<file path="src/rtl/mem_pkg.sv">
// Shared definitions for the load/store path: funct3 encodings, response codes
// and the controller state encoding.
package mem_pkg;

  localparam logic [2:0] Funct3B  = 3'b000;
  localparam logic [2:0] Funct3H  = 3'b001;
  localparam logic [2:0] Funct3W  = 3'b010;
  localparam logic [2:0] Funct3Bu = 3'b100;
  localparam logic [2:0] Funct3Hu = 3'b101;

  typedef enum logic [1:0] {
    ErrNone     = 2'b00,
    ErrMisalign = 2'b01,
    ErrRange    = 2'b10,
    ErrIllegal  = 2'b11
  } resp_err_e;

  typedef enum logic [1:0] {
    StIdle   = 2'b00,
    StAccess = 2'b01,
    StResp   = 2'b10
  } lsu_state_e;

endpackage

</file>
<file path="src/rtl/lsu_align.sv">
// Byte-lane steering for the LSU: merges store data into a read word and
// extracts/extends sub-word load values.
module lsu_align
  import mem_pkg::*;
(
  input  logic [31:0] rword,
  input  logic [31:0] wdata,
  input  logic [1:0]  off,
  input  logic [2:0]  funct3,
  output logic [31:0] store_word,
  output logic [31:0] load_word
);

  logic [7:0]  byte_sel;
  logic [15:0] half_sel;

  always_comb begin
    byte_sel   = rword[{off, 3'b000} +: 8];
    half_sel   = off[1] ? rword[31:16] : rword[15:0];
    store_word = rword;
    load_word  = rword;
    // funct3[2] selects zero-extension; funct3[1:0] is the access size
    case (funct3[1:0])
      2'b00: begin
        store_word[{off, 3'b000} +: 8] = wdata[7:0];
        load_word = funct3[2] ? {24'b0, byte_sel} : {{24{byte_sel[7]}}, byte_sel};
      end
      2'b01: begin
        if (off[1]) begin
          store_word[31:16] = wdata[15:0];
        end else begin
          store_word[15:0] = wdata[15:0];
        end
        load_word = funct3[2] ? {16'b0, half_sel} : {{16{half_sel[15]}}, half_sel};
      end
      default: begin
        store_word = wdata;
        load_word  = rword;
      end
    endcase
  end

endmodule

</file>
<file path="src/rtl/lsu_ctrl.sv">
// Single-outstanding load/store controller: classifies requests, performs sub-word
// stores as read-modify-write and returns extended load data.
module lsu_ctrl
  import mem_pkg::*;
#(
  parameter int unsigned ADDRW = 6
) (
  input  logic        clk,
  input  logic        rst,
  input  logic        req_valid,
  output logic        req_ready,
  input  logic        req_we,
  input  logic [2:0]  req_funct3,
  input  logic [31:0] req_addr,
  input  logic [31:0] req_wdata,
  output logic        resp_valid,
  output logic [31:0] resp_rdata,
  output logic [1:0]  resp_err,
  output logic        mem_we,
  output logic [31:0] mem_addr,
  output logic [31:0] mem_din,
  input  logic [31:0] mem_dout
);

  lsu_state_e state_q, state_d;
  resp_err_e  err_q, err_d;
  logic        we_q;
  logic [2:0]  funct3_q;
  logic [31:0] addr_q;
  logic [31:0] wdata_q;
  logic [31:0] rword_q;
  logic        accept;
  logic        illegal, misalign, out_of_range;
  logic [31:0] store_word, load_word;

  // Request classification, priority illegal > misaligned > out of range
  always_comb begin
    if (req_we) begin
      illegal = !(req_funct3 inside {Funct3B, Funct3H, Funct3W});
    end else begin
      illegal = (req_funct3 == 3'b011) || (req_funct3[2:1] == 2'b11);
    end
    misalign     = ((req_funct3[1:0] == 2'b01) && req_addr[0]) ||
                   ((req_funct3[1:0] == 2'b10) && (req_addr[1:0] != 2'b00));
    out_of_range = (req_addr >> (ADDRW + 2)) != '0;
    if (illegal) begin
      err_d = ErrIllegal;
    end else if (misalign) begin
      err_d = ErrMisalign;
    end else if (out_of_range) begin
      err_d = ErrRange;
    end else begin
      err_d = ErrNone;
    end
  end

  assign accept = (state_q == StIdle) && req_valid && !rst;

  always_ff @(posedge clk) begin
    if (rst) begin
      state_q  <= StIdle;
      err_q    <= ErrNone;
      we_q     <= 1'b0;
      funct3_q <= 3'b000;
      addr_q   <= '0;
      wdata_q  <= '0;
      rword_q  <= '0;
    end else begin
      state_q <= state_d;
      if (accept) begin
        err_q    <= err_d;
        we_q     <= req_we;
        funct3_q <= req_funct3;
        addr_q   <= req_addr;
        wdata_q  <= req_wdata;
      end
      if (state_q == StAccess) begin
        rword_q <= mem_dout;
      end
    end
  end

  lsu_align u_align (
    .rword      (rword_q),
    .wdata      (wdata_q),
    .off        (addr_q[1:0]),
    .funct3     (funct3_q),
    .store_word (store_word),
    .load_word  (load_word)
  );

  always_comb begin
    state_d    = state_q;
    req_ready  = 1'b0;
    resp_valid = 1'b0;
    resp_rdata = '0;
    resp_err   = ErrNone;
    mem_we     = 1'b0;
    mem_addr   = '0;
    mem_din    = '0;
    unique case (state_q)
      StIdle: begin
        req_ready = 1'b1;
        if (req_valid) begin
          state_d = (err_d != ErrNone) ? StResp : StAccess;
        end
      end
      StAccess: begin
        mem_addr = {addr_q[31:2], 2'b00};
        state_d  = StResp;
      end
      StResp: begin
        mem_addr   = {addr_q[31:2], 2'b00};
        resp_valid = 1'b1;
        resp_err   = err_q;
        state_d    = StIdle;
        if (err_q == ErrNone) begin
          if (we_q) begin
            mem_we  = 1'b1;
            mem_din = store_word;
          end else begin
            resp_rdata = load_word;
          end
        end
      end
      default: state_d = StIdle;
    endcase
    // Reset kills any in-flight store or response in the same cycle
    if (rst) begin
      req_ready  = 1'b0;
      resp_valid = 1'b0;
      resp_rdata = '0;
      resp_err   = ErrNone;
      mem_we     = 1'b0;
      mem_addr   = '0;
      mem_din    = '0;
    end
  end

endmodule

</file>
<file path="config.mk">
export PLATFORM = ihp-sg13g2
export DESIGN_NAME = lsu_ctrl
export DESIGN_NICKNAME = d
export VERILOG_FILES = /design/src/rtl/mem_pkg.sv /design/src/rtl/lsu_align.sv /design/src/rtl/lsu_ctrl.sv
export SDC_FILE = /design/constraint.sdc
export NUM_CORES = 1
export LEC_CHECK = 0
export ABC_CLOCK_PERIOD_IN_PS = 1400
export BUFFER_PORTS_ARGS = -buffer_cell sg13g2_buf_4
export CAP_MARGIN = 0
export CORE_UTILIZATION = 52
export DETAILED_ROUTE_END_ITERATION = 7
export PLACE_DENSITY = 0.8
export SETUP_SLACK_MARGIN = 0.4
export SLEW_MARGIN = 20
export SYNTH_ARGS = -nofsm -noshare
export SYNTH_HDL_FRONTEND = slang
export SYNTH_HIERARCHICAL = 1
export SYNTH_SLANG_ARGS = --single-unit
</file>
<file path="constraint.sdc">
create_clock -name clk -period 1.4 [get_ports clk]
set_input_delay 0.14 -clock clk [delete_from_list [all_inputs] [get_ports clk]]
set_output_delay 0.14 -clock clk [all_outputs]
set_load 0.02 [all_outputs]
</file>
==> flow_results.org, run 1 <==
** Status
- Run status :: stopped before the end
- Failing step :: global routing (5_1_grt)
- First Err :: [ERROR DPL-0038] Utilization greater than 100%, impossible to legalize

** Logic synthesis
- Post-Syn Area per Cell :: 14.0 um^2
- In this run, synthesis produced a sequential element count of 104.
- Synthesis produced a netlist whose cell count is 833.
- Portion of the post-synthesis area used by sequential elements :: 43.6%
- The Yosys step of the flow raised 4 warnings.
- The number of different library cells used by synthesis comes to 34.
- The mapped netlist covers 11,700 um^2.

** Clock tree
- Longest Clk Path Bufs :: 2
- CTS H-tree lvls :: 4
- Number of sinks on the clock net :: 104
- Clock buffer count from CTS :: 17
- Clock root buffer :: sg13g2_buf_8

** Place
- Post-detailed-placement half-perimeter wirelength :: 24,700 um
- Routability-driven placement finished with a final weighted congestion of 0.581.
- Number of buffers inserted by port buffering :: 201
- Before CTS, the worst setup slack after placement is 0.117 ns.

** Die
- In this run the vertical extent of the chip is 185 um.
- After floorplanning, the core was divided into 39 placement rows.
- Count of boundary I/O pins :: 204
- For this configuration, the core starts out at a cell density of 53.1%.
- The floorplan step set the die width to 185 um.

** Timing
- After the last repair the worst path ends at a primary output.
- Crit. endpoint post-GRT repair :: mem_din[17]

** Global route
- Entering global routing, the biggest net connects 17 pins.
-- cells in the mapped netlist (all sizes together) --
cell / count / share of area [%]
inv: 29 / 1.4
nor2b: 11 / 0.92
nand2b: 12 / 0.98
mux2: 28 / 4.3
o21ai: 12 / 0.93
or3: 7 / 0.76
and2: 99 / 7.7
nor2: 9 / 0.59
a21o: 5 / 0.54
dfrbpq: 104 / 44
nor4: 9 / 1.0
tiehi: 1 / 0.062
a221oi: 8 / 0.99
buf: 71 / 6.0
nand3: 10 / 0.78
or2: 1 / 0.078
nand4: 1 / 0.093
a22oi: 31 / 2.9
tielo: 1 / 0.062
nand3b: 2 / 0.22
and4: 1 / 0.12
nor3: 5 / 0.45
a21oi: 129 / 10
nand2: 247 / 15
-- kinds of logic after synthesis --
logic type / Yosys count / share of synthesized area [%]
simple gates: 414 / 29.1
compound gates: 185 / 15.5
flops: 104 / 43.6
buf+inv: 100 / 7.38
mux: 28 / 4.35
other cells: 2 / 0.124
-- what timing repair did --
item                       in CTS
gates resized for setup       340
pin swaps                      94
setup buffers                  63
hold buffers                   66
hold endpoints to repair       68
cloned                          0
setup endpoints to repair     191
-- metrics by stage --
step / instance area (um^2) / util [%] / instances
floorplan: 12600 / - / 937
global placement: 15600 / 71.1 / 1176
detailed placement: 15600 / 71.1 / 1176
CTS: 20500 / 92.9 / 1337
==> run 2, diff against run 1 <==
--- a/config.mk
+++ b/config.mk
@@ -8,10 +8,9 @@
 export ABC_CLOCK_PERIOD_IN_PS = 1400
 export BUFFER_PORTS_ARGS = -buffer_cell sg13g2_buf_4
 export CAP_MARGIN = 0
-export CORE_UTILIZATION = 52
+export CORE_UTILIZATION = 37
 export DETAILED_ROUTE_END_ITERATION = 7
-export PLACE_DENSITY = 0.8
-export SETUP_SLACK_MARGIN = 0.4
+export PLACE_DENSITY_LB_ADDON = 0.15
 export SLEW_MARGIN = 20
 export SYNTH_ARGS = -nofsm -noshare
 export SYNTH_HDL_FRONTEND = slang
==> flow_results.org, run 2 <==
** Status
- Run status: finished, violations left (was stopped before the end).
- The checks that failed: fanout limit, setup timing.

** Clock tree
- The maximum buffer depth of the clock tree is 2 (unchanged).
- The cell chosen for the clock root is sg13g2_buf_8 (unchanged).
- At the later pin of the worst-skew pair, clock insertion delay measures 0.31 ns.
- CTS H-tree lvls :: 4 (unchanged)
- Clock buffer count from CTS :: 17 (unchanged)
- The number of sinks handled by clock tree synthesis was 104 (unchanged).
- Clock-pin slew was measured on the worst setup and hold paths at 0.03 ns.
- TritonCTS clock tree :: done

** Setup path
- Kind of start point of the critical path :: flop
- The worst register-to-register path begins at state_q[1].
- STA puts the critical path data required time at 1.26 ns.
- For the worst setup path, the data arrival time is 1.37 ns.
- Crit path launch :: addr_q[0]
- The worst setup path is captured at a primary output.
- The critical path goes through buf_8 -> nand2b_2 -> buf_8 -> buf_8 -> nand2_1 -> o21ai_1 -> a221oi_1 -> and2_1 -> buf_8.
- The critical path in this run is classified as flop to primary output.
- In this run the worst path has a maximum fanout of 7.
- In this design, the stage delay of the slowest critical-path cell is 0.21 ns.
- Most Frequent Cell on Critical Path :: sg13g2_buf_8
- Crit-path slowest cell :: sg13g2_dfrbpq_2

** Logic synthesis
- Post-Synthesis Cells :: 833 (unchanged)
- The area fraction of the dominant cell type after synthesis is 43.6% (unchanged).
- The count of cell types in the netlist was 34 (unchanged).
- Cell types with the largest area share after synthesis :: sg13g2_dfrbpq_1, sg13g2_nand2_1, sg13g2_a21oi_1 (unchanged)
- Yosys Warn Count :: 4 (unchanged)
- The dominant register cell in the synthesized netlist is sg13g2_dfrbpq_1 (unchanged).
- The most common cell in the netlist is sg13g2_nand2_1 (unchanged).
- The count of state elements after synthesis is 104 (unchanged).
- Most instantiated cells after synthesis: sg13g2_nand2_1, sg13g2_a21oi_1, sg13g2_dfrbpq_1 (unchanged).
- The netlist area before placement was 11,700 um^2 (unchanged).
- The sequential area share after synthesis was 43.6% (unchanged).
- Post-Syn Area per Cell :: 14.0 um^2 (unchanged)
- The cell taking the most area after synthesis is sg13g2_dfrbpq_1 (unchanged).

** Timing
- In this run the tightest slew margin relative to its limit is 89.9%.
- The routed design could run at a clock period as short as 1.51 ns.
- The total count of max-transition violations in the final report was 0.
- RSZ-0062 raised after global routing :: yes
- The final critical path takes up 108% of the cycle.
- The clock arrives with 0.0104 ns of skew.
- Pins over their fanout limit :: 1
- Achievable Freq :: 0.663 GHz
- Once routing completed, OpenROAD measured the worst setup slack at -0.107 ns.
- Pin slew with the least headroom to its limit :: 0.253 ns
- Summed over all failing endpoints, the final setup total negative slack is -3.61 ns.
- Hold Violations, Final :: 0
- Setup-violating endpoint count in the final report :: 62

** Pwr
- Post-route total power :: 7.59 mW
- Summed over all cells, the static leakage comes to 930 nW.
- Peak supply drop :: 9.53 mV
- Power per cell area :: 409 nW/um^2

** Hold path
- The tightest min-delay check is of the primary input to flop type.
- Worst min-delay path startpoint :: req_addr[15]

** Die
- The die span in y came to 213 um (was 185 um).
- For this floorplan the total number of well-tap instances is 0.
- Horizontal extent of the die :: 213 um (was 185 um)
- The effective utilization at floorplan is 37.9% (was 53.1%).
- The die covers 45,200 um^2.
- The standard-cell row count was 46 (was 39).
- Count of boundary I/O pins :: 204 (unchanged)
- Placeable core region :: 30,800 um^2

** Drt
- Ratio of routed vias to standard cells :: 5.39
- For this block, the routed nets add up to 34,100 um of wire.
- The first TritonRoute pass finished after 4 iterations.
- DRC Markers :: 0
- Detailed-route via count :: 6,926
- The detailed router finished its first iteration with 397 violations.
- After detailed routing, the average wire length per cell comes to 26.5 um.
- The count of nets left with antenna violations once routing finished came out at 0.

** Global route
- The layer flagged by global routing as most heavily used is Metal2.
- Global routing usage on Metal3 :: 15.9%
- Global route overflow :: 0
- The via count of the first global-routing pass was 7,281.
- Largest net degree at the start of global routing :: 17
- Wire length of the first global-routing pass :: 51,000 um
- Global-route track usage on Metal2 :: 25.1%
- In the global route stage, overall resource usage came out at 10.0%.
- GR Metal4 Demand/Resource :: 0%
- The initial antenna violation count was 0.

** Cells and area
- Area overhead of the layout relative to synthesis :: 58.7%
- Cell area after layout :: 18,500 um^2
- Share of cells above drive strength 1 :: 25.4%
- Utilization after layout :: 60.2%
- Most frequent cells in the layout :: sg13g2_nand2_1, sg13g2_buf_4, sg13g2_a21oi_1
- The largest registers in the layout are addr_q: 32 flops, rword_q: 32 flops, wdata_q: 32 flops.
- Leading cell type in the layout, fill and taps excluded :: sg13g2_nand2_1
- Final net count :: 1,383
- The number of antenna diodes in the final layout is 0.

** Run
- The tool flagged a number of max-cap violations equal to 0.

** Place
- The worst slack at placement was 0.0980 ns (was 0.117 ns).
- Dpl cell area :: 15,600 um^2 (about the same)
- The placer's final routability congestion estimate was 0.586 (was 0.581).
- The half-perimeter wire length after detailed placement came to 27,000 um (was 24,700 um).
- Number of buffers inserted by port buffering :: 201 (unchanged)
## run 2: cell counts after synthesis
No cell type changed its count.
## run 2: cell type report
class,instances,area (um^2)
timing repair buffer,395,5880
clock buffer,17,749
clock inverter,8,43.5
tie,106,769
fill,1668,12300
multi-input combinational,627,5820
sequential,104,5110
inverter,29,161
## run 2: timing repair
| item | in CTS | in global routing |
|---|---|---|
| setup endpoints to repair | 81 | 100 |
| endpoints found under the hold margin | 43 | 9 |
| pin swaps | 26 | 28 |
| hold buffers | 43 | 9 |
| setup buffers | 24 | 5 |
| gates resized for setup | 87 | 79 |
## run 2: metal layers
| metal | vias to the layer above | wire length, um |
|---|---|---|
| Metal1 | 3624 | - |
| Metal2 | 3168 | 18000 |
| Metal3 | 134 | 15100 |
| Metal4 | 0 | 922 |
| Metal5 | - | 0 |
## run 2: worst paths after layout
check | endpoint | slack [ns] | cells after the start
setup / recovery | resp_rdata[5] | -0.11 | 9
hold / removal | addr_q[15] | 0.01 | 3
setup reg to reg | rword_q[29] | 0.18 | 7
hold reg to reg | addr_q[29] | 0.30 | 2
## run 2: metrics by stage
stage               hold slack, ns  cells
finish                      0.0144   1286
global route               0.00120   1286
CTS                       0.000451   1274
detailed placement           0.291   1182
global placement             0.285   1182
floorplan                    0.246    937
## run 2: worst max-delay path: cells and delay by family (launching register included)
| family | cells | cell delay, ns |
|---|---|---|
| compound gates | 2 | 0.24 |
| buf+inv | 4 | 0.35 |
| flops | 1 | 0.21 |
| simple gates | 3 | 0.27 |
## run 2: cell families after synthesis
group / count (synthesis) / synth area share (%)
buffers and inverters: 100 / 7.38
AOI/OAI and AO/OA: 185 / 15.5
DFF: 104 / 43.6
other: 2 / 0.124
muxes: 28 / 4.35
and+or+nand+nor: 414 / 29.1
## run 2: where the power goes
part           internal, mW  switching (mW)
Combinational         0.437           0.336
Clock                  1.73           0.908
Sequential             4.13          0.0467
Total                  6.30            1.29
Power figures use the tool's default switching activity.
==> run 3, diff against run 2 <==
--- a/config.mk
+++ b/config.mk
@@ -5,10 +5,11 @@
 export SDC_FILE = /design/constraint.sdc
 export NUM_CORES = 1
 export LEC_CHECK = 0
-export ABC_CLOCK_PERIOD_IN_PS = 1400
+export ABC_CLOCK_PERIOD_IN_PS = 1900
 export BUFFER_PORTS_ARGS = -buffer_cell sg13g2_buf_4
 export CAP_MARGIN = 0
 export CORE_UTILIZATION = 37
+export CTS_CLUSTER_SIZE = 7
 export DETAILED_ROUTE_END_ITERATION = 7
 export PLACE_DENSITY_LB_ADDON = 0.15
 export SLEW_MARGIN = 20
==> constraint.sdc (replaced) <==
create_clock -name clk -period 1.9 [get_ports clk]
set_input_delay 0.19 -clock clk [delete_from_list [all_inputs] [get_ports clk]]
set_output_delay 0.19 -clock clk [all_outputs]
set_load 0.02 [all_outputs]
==> flow_results.org, run 3 (synthesis results as in run 2) <==
** Pwr
- The leakage dissipation was 1010 nW (was 930 nW).
- The cell area power density is 336 nW/um^2 (was 409 nW/um^2).
- The worst IR drop on VDD was 5.73 mV (was 9.53 mV).

** Cells and area
- Most frequent cells in the layout: sg13g2_nand2_1, sg13g2_buf_4, sg13g2_a21oi_1 (unchanged).
- The ratio of cells with drive above 1 in the final layout was 20.2% (was 25.4%).
- Area occupied by multi-input gates :: 5720 um^2 (was 5820 um^2)
- Utilization after layout :: 52.6% (was 60.2%)
- The net total in the final layout is 1,283 (was 1,383).
- The most frequent standard cell in the layout excluding fill and tap cells was sg13g2_nand2_1 (unchanged).
- Largest registers: addr_q: 32 flops, rword_q: 32 flops, wdata_q: 32 flops (unchanged).
- The layout filler cell count came to 1,854 (was 1,668).
- The area growth from synthesis to layout came to 38.6% (was 58.7%).
- Register Area :: 5090 um^2 (was 5110 um^2)
- The number of inserted diodes was 0 (unchanged).

** Timing
- Achievable Freq :: 0.573 GHz
- Slew headroom :: 81.0% (was 89.9%)
- The worst path needs 1.75 ns of the cycle, external delays included.
- Clock skew after layout :: 0.00344 ns (was 0.0104 ns)
- Hold Violations, Final :: 0 (unchanged)
- The total count of max-transition violations in the final report came to 0 (unchanged).
- Share of the clock period used by the worst path after layout :: 91.9%
- Pin slew with the least headroom to its limit :: 0.476 ns (was 0.253 ns)
- The max-fanout violation count is 1 (unchanged).
- Hold_ws :: 0.0565 ns (was 0.0144 ns)
- The setup-violating endpoint count in the final report was 0 (was 62).

** Clock tree
- The cell chosen for the clock root is sg13g2_buf_8 (unchanged).
- Number of sinks on the clock net :: 104 (unchanged)
- TritonCTS clock tree :: done (unchanged)
- The number of H-tree levels was 4 (unchanged).
- Clock Latency Late Sink :: 0.30 ns (was 0.31 ns)
- The maximum buffer depth of the clock tree came to 2 (unchanged).
- The clock transition time at the flip-flop clock pins of the worst setup and hold paths was 0.03 ns (about the same).
- The clock buffer count from CTS is 17 (unchanged).

** Die
- Placeable core region :: 30,800 um^2 (unchanged)
- The standard-cell row count is 46 (unchanged).
- The total die area came to 45,200 um^2 (unchanged).
- Count of boundary I/O pins :: 204 (unchanged)
- The effective utilization at floorplan was 37.9% (unchanged).
- Tap Count :: 0 (unchanged)
- Horizontal extent of the die :: 213 um (unchanged)
- Die Y-Extent :: 213 um (unchanged)

** Setup path
- R2r startpoint :: state_q[0] (was state_q[1])
- Kind of start point of the critical path :: flop (unchanged)
- Worst setup path class :: flop to primary output (unchanged)
- The kind of capture point of the worst setup path is a primary output (unchanged).
- Largest fanout on the critical path :: 8 (was 7)
- The endpoint required time on the critical path was 1.71 ns (was 1.26 ns).
- Endpoint arrival time on the critical path :: 1.56 ns (was 1.37 ns)
- The beginning of the critical path is addr_q[0] (unchanged).

** Global route
- The leftover overflow at the end of global routing was 0 (unchanged).
- The global-route wire length before repair came to 48,200 um (was 51,000 um).
- Antenna violations before repair :: 0 (unchanged)
- Largest net degree at the start of global routing :: 17 (unchanged)
- Total routing usage reported by global routing :: 9.56% (was 10.0%)
- The via count of the first global-routing pass is 6,711 (was 7,281).

** Status
- Failing checks: fanout limit (was fanout limit, setup timing).
- Run status: finished, violations left (unchanged).

** Drt
- Detailed-route via count :: 6,479 (was 6,926)
- The overall routed net length is 32,400 um (was 34,100 um).
- Ratio of routed vias to standard cells :: 5.46 (was 5.39)
- DRC Markers :: 0 (unchanged)
- The number of iterations in the first detailed-routing pass came to 4 (unchanged).
- DR iter-0 viols :: 324 (was 397)
- Remaining number of nets flagged by the antenna check after routing :: 0 (unchanged)
- The average wire per cell in the routed design is 27.3 um (was 26.5 um).

** Hold path
- The class of the tightest hold or removal check was primary input to flop (unchanged).
- Worst min-delay path startpoint :: req_addr[5] (was req_addr[15])

** Place
- Routability congestion estimate :: 0.572 (was 0.586)
- Post-detailed-placement half-perimeter wirelength :: 26,700 um (was 27,000 um)
- Number of buffers inserted by port buffering :: 201 (unchanged)

** Run
- The total of max-cap violations was 0 (unchanged).
## run 3: timing repair
| action | CTS | global route |
|---|---|---|
| setup buffers | 0 | 0 |
| gates resized for setup | 0 | 2 |
| hold endpoints to repair | 0 | 0 |
| setup endpoints to repair | 0 | 4 |
| hold buffers | 0 | 0 |
## run 3: critical path: stages (launching register included)
cell and delay, ns:
sg13g2_dfrbpq_1 0.26, sg13g2_nand2b_2 0.11, sg13g2_buf_1 0.18, sg13g2_a21oi_2 0.12, sg13g2_buf_1 0.22, sg13g2_mux2_1 0.21, sg13g2_and2_1 0.08, sg13g2_buf_4 0.09
## run 3: cell type report
type	count	area share, %
multi-input combinational	627	35.3
sequential	104	31.5
timing repair buffer	295	22.6
tie	106	4.75
clock buffer	17	4.63
inverter	29	0.975
clock inverter	8	0.269
## run 3: metal layers
metal	global-route usage (%)	wire length (um)	share of wire, %
Metal2	23.0	16600	51
Metal3	16.0	15200	47
Metal4	0	607	1.9
Metal5	0	0	0
## run 3: final timing paths
path	slack (ns)	depth (start not counted)	end
min	0.06	3	addr_q[5]
max reg2reg	0.55	5	rword_q[20]
max	0.15	7	mem_din[5]
min reg2reg	0.29	2	addr_q[28]
## run 3: report_power, final
group,switching (mW),internal (mW)
clock,0.665,1.27
combinational,0.216,0.203
sequential,0.0351,3.04
## run 3: stage by stage
| stage | cells | setup slack (ns) | instance area (um^2) | total power, mW | TNS, ns |
|---|---|---|---|---|---|
| finish | 1186 | 0.154 | 16200 | 5.44 | 0 |
| global route | 1186 | -0.00557 | 16200 | 5.61 | -0.00557 |
| detailed placement | 1161 | 0.421 | 15400 | 3.52 | 0 |
| global placement | 1160 | 0.440 | 15400 | 3.52 | 0 |
| CTS | 1186 | 0.0893 | 16200 | 5.48 | 0 |
| floorplan | 937 | 0.728 | 12400 | 3.32 | 0 |
==> run 4, diff against run 3 <==
--- a/config.mk
+++ b/config.mk
@@ -9,6 +9,7 @@
 export BUFFER_PORTS_ARGS = -buffer_cell sg13g2_buf_4
 export CAP_MARGIN = 0
 export CORE_UTILIZATION = 37
+export CTS_BUF_LIST = sg13g2_buf_4
 export CTS_CLUSTER_SIZE = 7
 export DETAILED_ROUTE_END_ITERATION = 7
 export PLACE_DENSITY_LB_ADDON = 0.15
==> flow_results.org, run 4 (synthesis results as in run 2) <==
** Status
- Run status: finished, violations left (unchanged).
- Failing checks :: fanout limit (unchanged)

** Die
- Die area :: 45,200 um^2 (unchanged)
- Horizontal extent of the die :: 213 um (unchanged)
- The standard-cell row count is 46 (unchanged).
- Starting Density :: 37.9% (unchanged)
- Count of boundary I/O pins :: 204 (unchanged)
- Die Y-Extent :: 213 um (unchanged)
- The area of the core region came to 30,800 um^2 (unchanged).
- The number of well-tap cells placed came to 0 (unchanged).

** Timing
- The total count of max-transition violations in the final report is 0 (unchanged).
- Pins over their fanout limit :: 1 (unchanged)
- The setup TNS after final layout was 0 ns (unchanged).
- Pin slew with the least headroom to its limit :: 0.494 ns (was 0.476 ns)
- The worst setup margin is 0.169 ns (was 0.154 ns).
- The final worst hold slack was 0.0434 ns (was 0.0565 ns).
- Setup-violating endpoint count in the final report :: 0 (unchanged)
- The final critical-path share of the clock period is 91.1% (was 91.9%).
- Slew headroom :: 80.3% (was 81.0%)
- Setup repair after global routing left no endpoint under its margin.
- The final worst clock skew was 0.00711 ns (was 0.00344 ns).
- Achievable Freq :: 0.578 GHz (was 0.573 GHz)
- Hold Violations, Final :: 0 (unchanged)
- The shortest clock period the worst path allows after layout is 1.73 ns (was 1.75 ns).

** Place
- Routability congestion estimate :: 0.572 (unchanged)
- Post-detailed-placement half-perimeter wirelength :: 26,700 um (unchanged)
- Setup slack at placement :: 0.421 ns (unchanged)
- Number of buffers inserted by port buffering :: 201 (unchanged)

** Setup path
- Kind of start point of the critical path :: flop (unchanged)
- The reg2reg setup slack is 0.53 ns (was 0.55 ns).
- Endpoint arrival time on the critical path :: 1.54 ns (was 1.56 ns)
- Crit. End Element :: primary output (unchanged)
- The endpoint required time on the critical path came to 1.71 ns (about the same).
- The number of cells traversed by the worst register-to-register path is 5 (unchanged).
- Largest fanout on the critical path :: 8 (unchanged)
- R2r startpoint :: state_q[0] (unchanged)
- Worst setup path class :: flop to primary output (unchanged)
- The beginning of the critical path was funct3_q[1] (was addr_q[0]).
- The end of the worst register-to-register path is rword_q[20] (unchanged).

** Global route
- The pin count of the biggest net entering global routing came to 17 (unchanged).
- Via count of the first global-routing pass :: 6,696 (was 6,711)
- The overall routing resource usage came to 9.54% (was 9.56%).
- The initial antenna violation count was 0 (unchanged).
- The leftover overflow at the end of global routing was 0 (unchanged).
- The global-route wire length before repair came to 48,100 um (was 48,200 um).

** Cells and area
- The net total in the final layout is 1,286 (was 1,283).
- Share of cells above drive strength 1 :: 20.6% (was 20.2%)
- Most frequent cells in the layout :: sg13g2_nand2_1, sg13g2_buf_4, sg13g2_a21oi_1 (unchanged)
- Area overhead of the layout relative to synthesis :: 34.8% (was 38.6%)
- The number of inserted diodes is 0 (unchanged).
- Largest registers :: addr_q: 32 flops, rword_q: 32 flops, wdata_q: 32 flops (unchanged)
- Leading cell type in the layout, fill and taps excluded :: sg13g2_nand2_1 (unchanged)

** Hold path
- Worst min-delay path startpoint :: req_wdata[26] (was req_addr[5])
- The hold-critical path depth is 3 (unchanged).
- Hold Path End :: wdata_q[26] (was addr_q[5])
- Class of the tightest hold or removal check :: primary input to flop (unchanged)

** Pwr
- The leakage dissipation was 1020 nW (was 1010 nW).
- Power per cell area :: 275 nW/um^2 (was 336 nW/um^2)
- Peak supply drop :: 6.74 mV (was 5.73 mV)

** Clock tree
- Longest Clk Path Bufs :: 2 (unchanged)
- The clock transition time at the flip-flop clock pins of the worst setup and hold paths came to 0.06 ns (was 0.03 ns).
- The clock latency of the later-clocked register in the worst-skew pair came to 0.31 ns (was 0.30 ns).
- The number of H-tree levels was 4 (unchanged).
- Clock root buffer :: sg13g2_buf_4 (was sg13g2_buf_8)
- The clock buffer count from CTS came to 17 (unchanged).
- The number of sinks handled by clock tree synthesis was 104 (unchanged).
- TritonCTS clock tree :: done (unchanged)

** Drt
- The overall via count from detail_route is 6,548 (was 6,479).
- Post-route Metal2 wirelength :: 16,200 um (was 16,600 um)
- Remaining number of nets flagged by the antenna check after routing :: 0 (unchanged)
- Routed len/inst :: 27.2 um (was 27.3 um)
- Routed wire length on Metal4 :: 1000 um (was 607 um)
- Ratio of routed vias to standard cells :: 5.51 (was 5.46)
- The number of DRC markers in iteration 0 came to 324 (unchanged).
- The Metal3 wire length came to 15,200 um (about the same).
- TritonRoute pass-1 iters :: 4 (unchanged)
- Drt total wl :: 32,400 um (about the same)
- The residual DRC count is 0 (unchanged).

** Run
- Max-cap viol count :: 0 (unchanged)
==> run 4: changes by cell type in the layout (fill, tap and decap cells not counted) <==
cell                  before  now
sg13g2_dlygate4sd3_1       0    1
sg13g2_buf_1              84   81
sg13g2_buf_2               7   10
sg13g2_buf_16             16    0
sg13g2_buf_4             202  220
==> run 4: area by class of cell <==
| cell class | count | area [um^2] |
|---|---|---|
| clock inverter | 8 | 43.5 |
| multi-input combinational | 627 | 5720 |
| timing repair buffer | 298 | 3710 |
| inverter | 29 | 158 |
| sequential | 104 | 5090 |
| clock buffer | 17 | 247 |
| tie | 106 | 769 |
| fill | 1899 | 15100 |
==> run 4: stage by stage <==
step	area [um^2]	utilization, %	std cells	total power, mW
detailed placement	15400	50.0	1161	3.52
floorplan	12400	-	937	3.32
CTS	15700	50.9	1186	4.36
global placement	15400	49.9	1160	3.52
finish	15700	51.1	1189	4.32
global route	15700	51.1	1189	4.49
==> run 4: critical path: stages, from the launching register on <==
cell,delay [ns]
sg13g2_dfrbpq_1,0.26
sg13g2_buf_1,0.13
sg13g2_buf_1,0.17
sg13g2_nor3_2,0.26
sg13g2_a22oi_1,0.15
sg13g2_nand2_1,0.08
sg13g2_and2_1,0.09
sg13g2_buf_4,0.10
==> run 4: worst max path at each step <==
stage / end / slack, ns / depth (start not counted)
2_1_floorplan: mem_din[22] / 0.73 / 6
3_3_place_gp: resp_rdata[26] / 0.44 / 7
3_5_place_dp: resp_rdata[26] / 0.42 / 7
4_1_cts: mem_din[21] / 0.06 / 7
5_1_grt: mem_din[11] / 0.01 / 7
6_report: mem_din[14] / 0.17 / 7
==> run 4: report_power, final <==
group,internal (mW),total (mW),switching (mW)
sequential,3.03,3.06,0.0348
clock,0.341,0.839,0.497
combinational,0.206,0.423,0.217
total,3.57,4.32,0.749
==> run 4: timing repair <==
| action | 4_1_cts | 5_1_grt |
|---|---|---|
| resized for setup | 0 | 5 |
| endpoints found under the setup margin | 0 | 30 |
| hold buffers | 0 | 1 |
| endpoints found under the hold margin | 0 | 1 |
| setup buffers | 0 | 2 |
==> run 4: routing by layer <==
layer	global-route usage, %	part of all wire [%]	vias up
Metal5	0	0.043	-
Metal4	0	3.1	2
Metal3	15.9	47	165
Metal2	22.9	50	2952
Metal1	-	-	3429
